===== src/rtl/instruction_fetch.sv =====
// Instruction prefetch unit: streams opcode bytes from a registered-output program ROM
// into a small FIFO with a valid/ready handshake toward the decoder, with PC redirect.
module instruction_fetch #(
  parameter int ADDRESS_WIDTH = 16,
  parameter int DATA_WIDTH    = 8,
  parameter int DEPTH         = 4
) (
  input  logic                     clock,
  input  logic                     reset,
  output logic [ADDRESS_WIDTH-1:0] rom_addr,
  input  logic [DATA_WIDTH-1:0]    rom_data,
  input  logic                     jump,
  input  logic [ADDRESS_WIDTH-1:0] jump_addr,
  output logic                     instr_valid,
  input  logic                     instr_ready,
  output logic [DATA_WIDTH-1:0]    instr_byte,
  output logic [ADDRESS_WIDTH-1:0] instr_pc
);
  localparam int PW = $clog2(DEPTH);
  localparam int CW = PW + 1;

  logic [ADDRESS_WIDTH-1:0] fetch_pc_q, fetch_pc_d;
  logic [ADDRESS_WIDTH-1:0] inflight_pc_q, inflight_pc_d;
  logic                     inflight_q, inflight_d;
  logic [CW-1:0]            count_q, count_d;
  logic [PW-1:0]            rd_ptr_q, rd_ptr_d, wr_ptr_q, wr_ptr_d;
  logic [DATA_WIDTH-1:0]    byte_mem_q [DEPTH];
  logic [DATA_WIDTH-1:0]    byte_mem_d [DEPTH];
  logic [ADDRESS_WIDTH-1:0] pc_mem_q [DEPTH];
  logic [ADDRESS_WIDTH-1:0] pc_mem_d [DEPTH];

  logic issue, push, pop;

  // Credit check counts the in-flight request so the returning byte always has a slot.
  assign issue = !reset && !jump && ((count_q + CW'(inflight_q)) < CW'(DEPTH));
  assign push  = !reset && !jump && inflight_q;
  assign pop   = instr_valid && instr_ready;

  assign rom_addr    = fetch_pc_q;
  assign instr_valid = !reset && !jump && (count_q != '0);
  assign instr_byte  = reset ? '0 : byte_mem_q[rd_ptr_q];
  assign instr_pc    = reset ? '0 : pc_mem_q[rd_ptr_q];

  always_comb begin
    fetch_pc_d    = fetch_pc_q;
    inflight_pc_d = inflight_pc_q;
    inflight_d    = inflight_q;
    count_d       = count_q;
    rd_ptr_d      = rd_ptr_q;
    wr_ptr_d      = wr_ptr_q;
    byte_mem_d    = byte_mem_q;
    pc_mem_d      = pc_mem_q;
    if (jump) begin
      // Redirect flushes everything, including the byte returning this cycle.
      fetch_pc_d = jump_addr;
      inflight_d = 1'b0;
      count_d    = '0;
      rd_ptr_d   = '0;
      wr_ptr_d   = '0;
    end else begin
      if (pop) rd_ptr_d = rd_ptr_q + PW'(1);
      if (push) begin
        byte_mem_d[wr_ptr_q] = rom_data;
        pc_mem_d[wr_ptr_q]   = inflight_pc_q;
        wr_ptr_d             = wr_ptr_q + PW'(1);
      end
      count_d    = count_q + CW'(push) - CW'(pop);
      inflight_d = issue;
      if (issue) begin
        inflight_pc_d = fetch_pc_q;
        fetch_pc_d    = fetch_pc_q + ADDRESS_WIDTH'(1);
      end
    end
  end

  always_ff @(posedge clock) begin
    if (reset) begin
      fetch_pc_q    <= '0;
      inflight_pc_q <= '0;
      inflight_q    <= 1'b0;
      count_q       <= '0;
      rd_ptr_q      <= '0;
      wr_ptr_q      <= '0;
      for (int i = 0; i < DEPTH; i++) begin
        byte_mem_q[i] <= '0;
        pc_mem_q[i]   <= '0;
      end
    end else begin
      fetch_pc_q    <= fetch_pc_d;
      inflight_pc_q <= inflight_pc_d;
      inflight_q    <= inflight_d;
      count_q       <= count_d;
      rd_ptr_q      <= rd_ptr_d;
      wr_ptr_q      <= wr_ptr_d;
      byte_mem_q    <= byte_mem_d;
      pc_mem_q      <= pc_mem_d;
    end
  end
endmodule


===== config.mk =====
export PLATFORM = ihp-sg13g2
export DESIGN_NAME = instruction_fetch
export DESIGN_NICKNAME = d
export VERILOG_FILES = /design/src/rtl/instruction_fetch.sv
export SDC_FILE = /design/constraint.sdc
export NUM_CORES = 1
export LEC_CHECK = 0
export BUFFER_PORTS_ARGS = -buffer_cell sg13g2_buf_4
export CELL_PAD_IN_SITES_DETAIL_PLACEMENT = 1
export CELL_PAD_IN_SITES_GLOBAL_PLACEMENT = 1
export CORE_MARGIN = 30
export CORE_UTILIZATION = 52
export DETAILED_ROUTE_END_ITERATION = 10
export PLACE_DENSITY_LB_ADDON = 0.05
export RECOVER_POWER = 50
export SETUP_SLACK_MARGIN = 0.3
export SLEW_MARGIN = 20
export SYNTH_ARGS = -nofsm -noshare
export SYNTH_HDL_FRONTEND = slang
export SYNTH_SLANG_ARGS = --single-unit

===== constraint.sdc =====
create_clock -name clock -period 2.1 [get_ports clock]
set_input_delay 0.42 -clock clock [delete_from_list [all_inputs] [get_ports clock]]
set_output_delay 0.42 -clock clock [all_outputs]
set_load 0.02 [all_outputs]

==> results.sh, run 1 <==
export IMPL_yosys_warnings=1
export IMPL_cts_made_buffers=49
export IMPL_dieArea_um2=46560
export IMPL_cp_num_buf_inv=2
export IMPL_htreeDepth=5
export IMPL_start_kind="input pin"
export IMPL_fin_total_pwr_uw=7052
export IMPL_postRouteAntennaNets=0
export IMPL_period_needed_ns=1.759
export IMPL_dr_wl_metal3_mm=12.83
export IMPL_port_buffers=68
export IMPL_vias=5860
export IMPL_grt_max_degree=17
export IMPL_finalSetupViolations=0
export IMPL_num_rows=41
export IMPL_cts_root_buffer="buf_8"
export IMPL_die_h_um=215.8
export IMPL_overflow=0
export IMPL_irDropWorstVdd_v=0.008498
export IMPL_route_detailed_drc=0
export IMPL_synthMuxAreaShare_pct=7.247
export IMPL_cts_tree="done"
export IMPL_path_cells="buf_1 -> nor2_1 -> nand3_1 -> nor2_1 -> buf_1 -> nand2_1 -> a21oi_1"
export IMPL_finalNetCount=1011
export IMPL_slew_headroom_pct=78.73
export IMPL_start_util_pct=52.36
export IMPL_grt_pass1_wl_mm=45.45
export IMPL_worstPathMaxFanout=8
export IMPL_synth_compound_area_share_pct=10.68
export IMPL_metal4_length_um=594
export IMPL_ff2ff_setup_slack_ns=0.36
export IMPL_r2r_end="rom_addr[10]"
export IMPL_synth_comb_area_leader="simple AND/OR/NAND/NOR gates"
export IMPL_diodes=0
export IMPL_fin_skew_ns=0.007481
export IMPL_grt_pass1_vias=6256
export IMPL_maxCapViolations=0
export IMPL_place_gp_congestion=0.5274
export IMPL_final_hold_viol_count=0
export IMPL_fin_cells=989
export IMPL_drv_fanout=1
export IMPL_cp_end_kind="register"
export IMPL_cp_slowest_cell="nor2_1"
export IMPL_drt_wl_total_mm=29.81
export IMPL_core_area_um2=24100
export IMPL_crit_type="in2reg"
export IMPL_total_leakage_power_uw=0.5108
export IMPL_whs_path_depth=2
export IMPL_drt_pass1_iterations=4
export IMPL_wl_metal2_mm=16.39
export IMPL_syn_to_final_growth_pct=24.63
export IMPL_violations="fanout limit"
export IMPL_p_per_area_nw_per_um2=448.4
export IMPL_timing_setup_tns_ns=0
export IMPL_synth_area_top_cells="dfrbpq_1 53%, nand2_1 13%, a21oi_1 9.3%"
export IMPL_grt_usage_pct=8.653
export IMPL_cp_required_ns=2.33
export IMPL_synth_most_common_cell="nand2_1"
export IMPL_synth_xor_area_share_pct=2.070
export IMPL_cts_buffer_depth=3
export IMPL_clk_pin_slew_ns=0.02
export IMPL_place_ws_ns=0.3207
export IMPL_holdWs_ns=0.2322
export IMPL_worst_hold_path_endpoint="pc_mem_q[59]"
export IMPL_die_w_um=215.8
export IMPL_critPathTopFamily="simple AND/OR/NAND/NOR gates"
export IMPL_pin_count=69
export IMPL_synth_cell_area_um2=12620
export IMPL_antenna_found_initial=0
export IMPL_synth_area_leader_cell="dfrbpq_1"
export IMPL_worst_slack_ns=0.3409
export IMPL_period_share_pct=83.77
export IMPL_ctsHoldBuffers=0
export IMPL_status="finished, violations left"
export IMPL_tap_cells=0
export IMPL_hp_class="in2reg"
export IMPL_ys_seq_area_share_pct=52.80
export IMPL_avgSynthCellArea_um2=17.58
export IMPL_hpwl_mm=21.60
export IMPL_synth_top_area_share_pct=52.80
export IMPL_cts_sinks=136
export IMPL_drive_gt1_share_pct=11.43
export IMPL_tightest_slew_ns=0.5332
export IMPL_synthTopCellsByCount="231 x nand2_1, 136 x dfrbpq_1, 129 x a21oi_1"
export IMPL_ys_flop_type="dfrbpq_1"
export IMPL_yosys_area_share_simple_pct=20.19
export IMPL_synth_cell_types=33
export IMPL_cp_data_arrival_time_ns=1.99
export IMPL_drtIter0Drc=273
export IMPL_reg2reg_depth=8
export IMPL_clock_latency_ns=0.37
export IMPL_rsz0062_at_grt="no"
export IMPL_regToRegStartpoint="inflight_q"
export IMPL_fmax_mhz=568.5
export IMPL_syn_inst=718
export IMPL_dpl_cell_count=932
export IMPL_vias_per_cell=5.925
export IMPL_avgRoutedWirePerCell_um=30.14
export IMPL_drv_slew=0
export IMPL_slowest_delay_ns=0.47
export IMPL_synth_seq_cells=136
export IMPL_min_from="reset"
## state kept, by name, indices dropped and copies added (netlist names)
register and cells:
pc_mem_q 64, byte_mem_q 32, inflight_pc_q 16, rom_addr 16, count_q 3, rd_ptr_q 2, wr_ptr_q 2, inflight_q 1
## repair_timing
| item | in CTS | in global routing |
|---|---|---|
| endpoints found under the setup margin | 20 | 13 |
| gates resized for setup | 5 | 3 |
| setup buffers | 0 | 0 |
## through the flow
stage               utilization [%]  cell area, um2
global placement              59.43           14320
CTS                           65.89           15880
global route                  65.25           15730
finish                        65.25           15730
detailed placement            59.43           14320
floorplan                         -           13600
## final cells by class
cell class,count,area [um2]
sequential,136,6666
timing repair buffer,139,1415
clock buffer,49,1504
clock inverter,8,43.55
tie,136,987.0
inverter,12,67.13
fill,1540,8375
multi-input combinational,509,5044
## per-layer routing
metal	vias up	share of wire, %	track usage (%)
Metal1	2950	-	-
Metal2	2797	55	22.15
Metal3	113	43	13.41
Metal4	0	2.0	0
Metal5	-	0	0
## logic make-up after synthesis
kind of cell           Yosys count
AO/OA/AOI/OAI                  147
XOR/XNOR                        18
buffers and inverters           72
flip-flops                     136
multiplexers                    24
other                            1
AND/OR/NAND/NOR                320
## how the worst max path moves through the flow
stage	cells past startpoint	end	slack, ns	startpoint
6_report	7	pc_mem_q[8]	0.34	reset
5_1_grt	8	rom_addr[10]	0.19	inflight_q
4_1_cts	4	instr_pc[9]	0.36	rd_ptr_q[0]
3_5_place_dp	7	byte_mem_q[15]	0.32	jump
3_3_place_gp	7	byte_mem_q[8]	0.35	jump
2_1_floorplan	4	instr_byte[4]	0.73	rd_ptr_q[0]
## cell usage in the layout, fill, tap and decap left out, drive strengths merged
cell type	n
buf	188
nand2	233
nand4	9
nor2b	1
nand3	8
nand3b	4
a21oi	129
nor3	9
inv	20
and2	27
nand2b	2
or2	3
mux4	24
a221oi	1
dfrbpq	136
a22oi	5
tiehi	136
and4	2
xor2	11
nor2	15
and3	3
nor4	4
o21ai	12
xnor2	7
## where the power goes
part / total (uW) / internal [uW] / switching, uW
registers: 3590 / 3550 / 33.0
logic: 221 / 77.9 / 143
clock network: 3250 / 2270 / 979
total: 7050 / 5900 / 1150
Note: power is estimated with default switching activity, not from simulation.
==> run 2, diff against run 1 <==
--- a/config.mk
+++ b/config.mk
@@ -9,7 +9,7 @@
 export CELL_PAD_IN_SITES_DETAIL_PLACEMENT = 1
 export CELL_PAD_IN_SITES_GLOBAL_PLACEMENT = 1
 export CORE_MARGIN = 30
-export CORE_UTILIZATION = 52
+export CORE_UTILIZATION = 48
 export DETAILED_ROUTE_END_ITERATION = 10
 export PLACE_DENSITY_LB_ADDON = 0.05
 export RECOVER_POWER = 50
==> constraint.sdc (replaced) <==
create_clock -name clock -period 1.7 [get_ports clock]
set_input_delay 0.34 -clock clock [delete_from_list [all_inputs] [get_ports clock]]
set_output_delay 0.34 -clock clock [all_outputs]
set_load 0.02 [all_outputs]
==> results.sh, run 2 (synthesis gave the netlist of run 1 again) <==
export IMPL_slew_headroom_pct=86.49
export IMPL_die_h_um=222.1
export IMPL_antenna_found_initial=0
export IMPL_tightest_slew_ns=0.3388
export IMPL_postRouteAntennaNets=0
export IMPL_final_common_cell="nand2_1"
export IMPL_largest_reg_flops=64
export IMPL_multi_input_area_um2=5057
export IMPL_port_buffers=68
export IMPL_core_area_um2=25680
export IMPL_drt_wl_total_mm=28.76
export IMPL_largestRegisters="pc_mem_q: 64 flops, byte_mem_q: 32 flops"
export IMPL_cp_data_arrival_time_ns=1.19
export IMPL_grt_pass1_wl_mm=44.38
export IMPL_rsz0062_at_grt="yes"
export IMPL_route_detailed_drc=0
export IMPL_place_ws_ns=0.1667
export IMPL_num_rows=42
export IMPL_mostFrequentLayoutCells="232 x nand2_1, 136 x tiehi, 134 x dfrbpq_1, 129 x a21oi_1, 82 x buf_1"
export IMPL_cts_tree="done"
export IMPL_clock_latency_ns=0.38
export IMPL_drive_gt1_share_pct=12.69
export IMPL_drt_pass1_iterations=4
export IMPL_irDropWorstVdd_v=0.007260
export IMPL_vias=5733
export IMPL_maxCapViolations=0
export IMPL_drv_fanout=1
export IMPL_clk_pin_slew_ns=0.02
export IMPL_finalSetupViolations=0
export IMPL_grt_pass1_vias=6126
export IMPL_final_hold_viol_count=0
export IMPL_grt_usage_pct=7.868
export IMPL_drtIter0Drc=310
export IMPL_cts_sinks=136
export IMPL_fin_skew_ns=0.01155
export IMPL_top_register="pc_mem_q"
export IMPL_fin_total_pwr_uw=8708
export IMPL_utilization_pct=62.22
export IMPL_wl_metal2_mm=15.87
export IMPL_total_leakage_power_uw=0.6069
export IMPL_seq_area_um2=6666
export IMPL_start_kind="register"
export IMPL_hpwl_mm=21.60
export IMPL_fmax_mhz=652.8
export IMPL_cp_end_kind="output pin"
export IMPL_htreeDepth=5
export IMPL_avgRoutedWirePerCell_um=28.73
export IMPL_metal4_length_um=735
export IMPL_vias_per_cell=5.727
export IMPL_cp_required_ns=1.36
export IMPL_overflow=0
export IMPL_syn_to_final_growth_pct=26.61
export IMPL_dr_wl_metal3_mm=12.16
export IMPL_die_w_um=222.1
export IMPL_pin_count=69
export IMPL_start_util_pct=49.14
export IMPL_p_per_area_nw_per_um2=545.0
export IMPL_crit_type="reg2out"
export IMPL_dpl_cell_area_um2=14360
export IMPL_tap_cells=0
export IMPL_final_area_um2=15980
export IMPL_cts_buffer_depth=3
export IMPL_fill_cells=1616
export IMPL_violations="fanout limit"
export IMPL_timing_setup_tns_ns=0
export IMPL_finalNetCount=1023
export IMPL_diodes=0
export IMPL_hp_class="in2reg"
export IMPL_dieArea_um2=49350
export IMPL_status="finished, violations left"
export IMPL_cts_root_buffer="buf_8"
export IMPL_cts_made_buffers=49
export IMPL_place_gp_congestion=0.5149
export IMPL_drv_slew=0
export IMPL_period_share_pct=90.11
export IMPL_worstPathMaxFanout=8
export IMPL_worst_slack_ns=0.1681
export IMPL_grt_max_degree=17
export IMPL_period_needed_ns=1.532
[run 2: cell types whose count changed in the layout (fill, tap and decap cells not counted), moves of 2 or more]
| cell | previous run | this run |
|---|---|---|
| buf_4 | 52 | 54 |
| buf_8 | 34 | 40 |
| and2_1 | 27 | 25 |
| and2_2 | 0 | 2 |
| buf_1 | 79 | 82 |
[run 2: worst max-delay path: stages (launching register included)]
cell	delay (ns)
dfrbpq_2	0.27
buf_16	0.13
mux4_1	0.24
and2_1	0.10
buf_4	0.09
[run 2: layer usage]
| metal | global-route usage (%) | part of all wire (%) | up-vias |
|---|---|---|---|
| Metal1 | - | - | 2968 |
| Metal2 | 20.32 | 55 | 2676 |
| Metal3 | 11.96 | 42 | 89 |
| Metal4 | 0.08014 | 2.6 | 0 |
| Metal5 | 0 | 0 | - |
[run 2: final timing paths]
check                     from  depth (start not counted)  slack [ns]                 to
setup reg to reg    inflight_q                          6        0.19       pc_mem_q[39]
hold / removal           reset                          2        0.14  inflight_pc_q[10]
hold reg to reg   pc_mem_q[58]                          2        0.30       pc_mem_q[58]
setup / recovery   rd_ptr_q[0]                          4        0.17       instr_pc[15]
[run 2: stage by stage]
stage | std cells | hold WS (ns)
2_1_floorplan | 853 | 0.2772
6_report | 1001 | 0.1387
3_5_place_dp | 935 | 0.2922
3_3_place_gp | 935 | 0.2852
5_1_grt | 1001 | 0.1137
4_1_cts | 997 | 0.1097
[run 2: layout make-up]
type	count	area share, %
Clock inverter	8	0.2725
Sequential cell	136	41.72
Clock buffer	49	9.414
Inverter	12	0.4202
Tie cell	136	6.178
Timing Repair Buffer	151	10.35
Multi-Input combinational cell	509	31.65
[run 2: power breakdown]
part           switching (uW)  internal (uW)  total, uW
Combinational             177            102        279
Clock                    1200           2800       4000
Sequential               39.7           4390       4430
Total                    1420           7290       8710
[run 2: repair_timing]
item,4_1_cts,5_1_grt
setup buffers,5,4
hold buffers,0,0
gates resized for setup,18,10
setup endpoints to repair,24,58
pin swaps,1,1
==> run 3, diff against run 2 <==
--- a/config.mk
+++ b/config.mk
@@ -5,12 +5,13 @@
 export SDC_FILE = /design/constraint.sdc
 export NUM_CORES = 1
 export LEC_CHECK = 0
-export BUFFER_PORTS_ARGS = -buffer_cell sg13g2_buf_4
 export CELL_PAD_IN_SITES_DETAIL_PLACEMENT = 1
 export CELL_PAD_IN_SITES_GLOBAL_PLACEMENT = 1
 export CORE_MARGIN = 30
-export CORE_UTILIZATION = 48
+export CORE_UTILIZATION = 52
+export CTS_BUF_LIST = sg13g2_buf_8
 export DETAILED_ROUTE_END_ITERATION = 10
+export DONT_BUFFER_PORTS = 1
 export PLACE_DENSITY_LB_ADDON = 0.05
 export RECOVER_POWER = 50
 export SETUP_SLACK_MARGIN = 0.3
==> results.sh, run 3 (synthesis gave the netlist of run 1 again) <==
export IMPL_min_from="reset"
export IMPL_whs_path_depth=1
export IMPL_cts_sinks=136
export IMPL_worst_hold_path_endpoint="rom_addr[12]"
export IMPL_syn_to_final_growth_pct=18.13
export IMPL_num_rows=41
export IMPL_dieArea_um2=46560
export IMPL_place_ws_ns=0.08681
export IMPL_drt_wl_total_mm=27.40
export IMPL_hpwl_mm=19.85
export IMPL_regToRegStartpoint="inflight_q"
export IMPL_start_kind="register"
export IMPL_postRouteAntennaNets=0
export IMPL_worstPathMaxFanout=7
export IMPL_cts_root_buffer="buf_8"
export IMPL_mostFrequentLayoutCells="232 x nand2_1, 136 x tiehi, 133 x dfrbpq_1, 129 x a21oi_1, 62 x buf_8"
export IMPL_avgRoutedWirePerCell_um=29.72
export IMPL_crit_type="reg2out"
export IMPL_grt_max_degree=123
export IMPL_drtIter0Drc=279
export IMPL_cp_end_kind="output pin"
export IMPL_slew_headroom_pct=86.61
export IMPL_clock_latency_ns=0.30
export IMPL_cp_data_arrival_time_ns=1.12
export IMPL_hp_class="in2reg"
export IMPL_route_detailed_drc=0
export IMPL_drive_gt1_share_pct=12.15
export IMPL_top_register="pc_mem_q"
export IMPL_r2r_end="pc_mem_q[49]"
export IMPL_final_common_cell="nand2_1"
export IMPL_fmax_mhz=683.3
export IMPL_maxCapViolations=0
export IMPL_ff2ff_setup_slack_ns=0.32
export IMPL_irDropWorstVdd_v=0.02233
export IMPL_grt_usage_pct=7.951
export IMPL_clk_pin_slew_ns=0.03
export IMPL_rsz0062_at_grt="yes"
export IMPL_switching_share_pct=15.82
export IMPL_violations="fanout limit"
export IMPL_slowest_delay_ns=0.26
export IMPL_wl_metal2_mm=14.83
export IMPL_tightest_slew_ns=0.3356
export IMPL_period_needed_ns=1.463
export IMPL_overflow=0
export IMPL_cp_slowest_cell="dfrbpq_2"
export IMPL_path_cells="buf_8 -> buf_16 -> mux4_1 -> and2_2"
export IMPL_p_per_area_nw_per_um2=523.9
export IMPL_worst_slack_ns=0.2365
export IMPL_path_depth=4
export IMPL_total_leakage_power_uw=0.5589
export IMPL_reg2reg_depth=6
export IMPL_combinationalPowerShare_pct=2.4
export IMPL_critPathTopFamily="flip-flops"
export IMPL_period_share_pct=86.09
export IMPL_cts_made_buffers=49
export IMPL_timing_setup_tns_ns=0
export IMPL_antenna_found_initial=0
export IMPL_drv_slew=0
export IMPL_pin_count=69
export IMPL_fill_cells=1575
export IMPL_diodes=0
export IMPL_drt_pass1_iterations=4
export IMPL_finalNetCount=944
export IMPL_cts_tree="done"
export IMPL_grt_pass1_vias=5807
export IMPL_port_buffers=0
export IMPL_cp_num_buf_inv=2
export IMPL_drv_fanout=1
export IMPL_largestRegisters="pc_mem_q: 64 flops, byte_mem_q: 32 flops"
export IMPL_cp_required_ns=1.36
export IMPL_die_w_um=215.8
export IMPL_dr_wl_metal3_mm=12.22
export IMPL_core_area_um2=24100
export IMPL_internal_power_uw=6574
export IMPL_vias_per_cell=5.819
export IMPL_cts_buffer_depth=3
export IMPL_largest_reg_flops=64
export IMPL_fin_skew_ns=0.008972
export IMPL_die_h_um=215.8
export IMPL_grt_pass1_wl_mm=41.80
export IMPL_seq_power_share_pct=56.9
export IMPL_vias=5365
export IMPL_metal4_length_um=342
export IMPL_p_sw_uw=1236
export IMPL_power_frac_clock_pct=40.8
export IMPL_finalSetupViolations=0
export IMPL_start_util_pct=52.36
export IMPL_fin_total_pwr_uw=7810
export IMPL_place_gp_congestion=0.5214
export IMPL_htreeDepth=5
export IMPL_final_hold_viol_count=0
export IMPL_status="finished, violations left"
export IMPL_tap_cells=0
[run 3: changes by cell type in the layout (fill, tap and decap cells not counted), sizes merged]
cell and delta:
buf -79
[run 3: worst reg2reg max path, delay by kind of cell (launching register included)]
| kind | cells | stage delay, ns |
|---|---|---|
| buf+inv | 2 | 0.28 |
| compound gates | 1 | 0.07 |
| simple gates | 3 | 0.67 |
| flops | 1 | 0.23 |
[run 3: what timing repair did]
action | in CTS | in global routing
hold buffers | 0 | 0
setup endpoints to repair | 37 | 85
setup buffers | 6 | 12
resized for setup | 34 | 22
pin swaps | 13 | 11
[run 3: final cells by class]
class                   instances  area [um2]  share of cell area, %
flip-flops and latches        136        6668                  44.73
clock buffers                  49        1156                  7.753
multi-input cells             509        5095                  34.18
tie cells                     136       987.0                  6.621
inverters                      12       78.02                 0.5234
repair buffers                 72       880.0                  5.903
clock inverters                 8       43.55                 0.2921
[run 3: how the worst max path moves through the flow]
stage	to	start	slack, ns
floorplan	instr_byte[4]	rd_ptr_q[0]	0.41
finish	instr_byte[2]	rd_ptr_q[0]	0.24
global route	byte_mem_q[0]	reset	0.1
detailed placement	byte_mem_q[9]	reset	0.09
global placement	byte_mem_q[12]	reset	0.19
CTS	instr_byte[2]	rd_ptr_q[0]	0.21
[run 3: stage by stage]
stage / hold WS [ns] / util, % / cells / area (um2)
after global routing: 0.1138 / 61.85 / 922 / 14910
after CTS: 0.1240 / 61.33 / 910 / 14780
after floorplan: 0.2772 / - / 853 / 13600
after global placement: 0.2858 / 55.50 / 847 / 13380
final: 0.1086 / 61.85 / 922 / 14910
after detailed placement: 0.2924 / 55.50 / 847 / 13380
[run 3: metal layers]
metal | part of all wire, % | vias to the layer above | GRT usage [%]
Metal1 | - | 2815 | -
Metal4 | 1.2 | 0 | 0
Metal3 | 45 | 52 | 13.12
Metal5 | 0 | - | 0
Metal2 | 54 | 2498 | 19.33
[run 3: power by group through the flow]
stage | logic, uW | clock network [uW] | registers [uW]
5_1_grt | 207 | 3340 | 4450
6_report | 185 | 3190 | 4440
3_5_place_dp | 168 | 0 | 4480
3_3_place_gp | 163 | 0 | 4470
4_1_cts | 173 | 3190 | 4440
2_1_floorplan | 175 | 0 | 4460
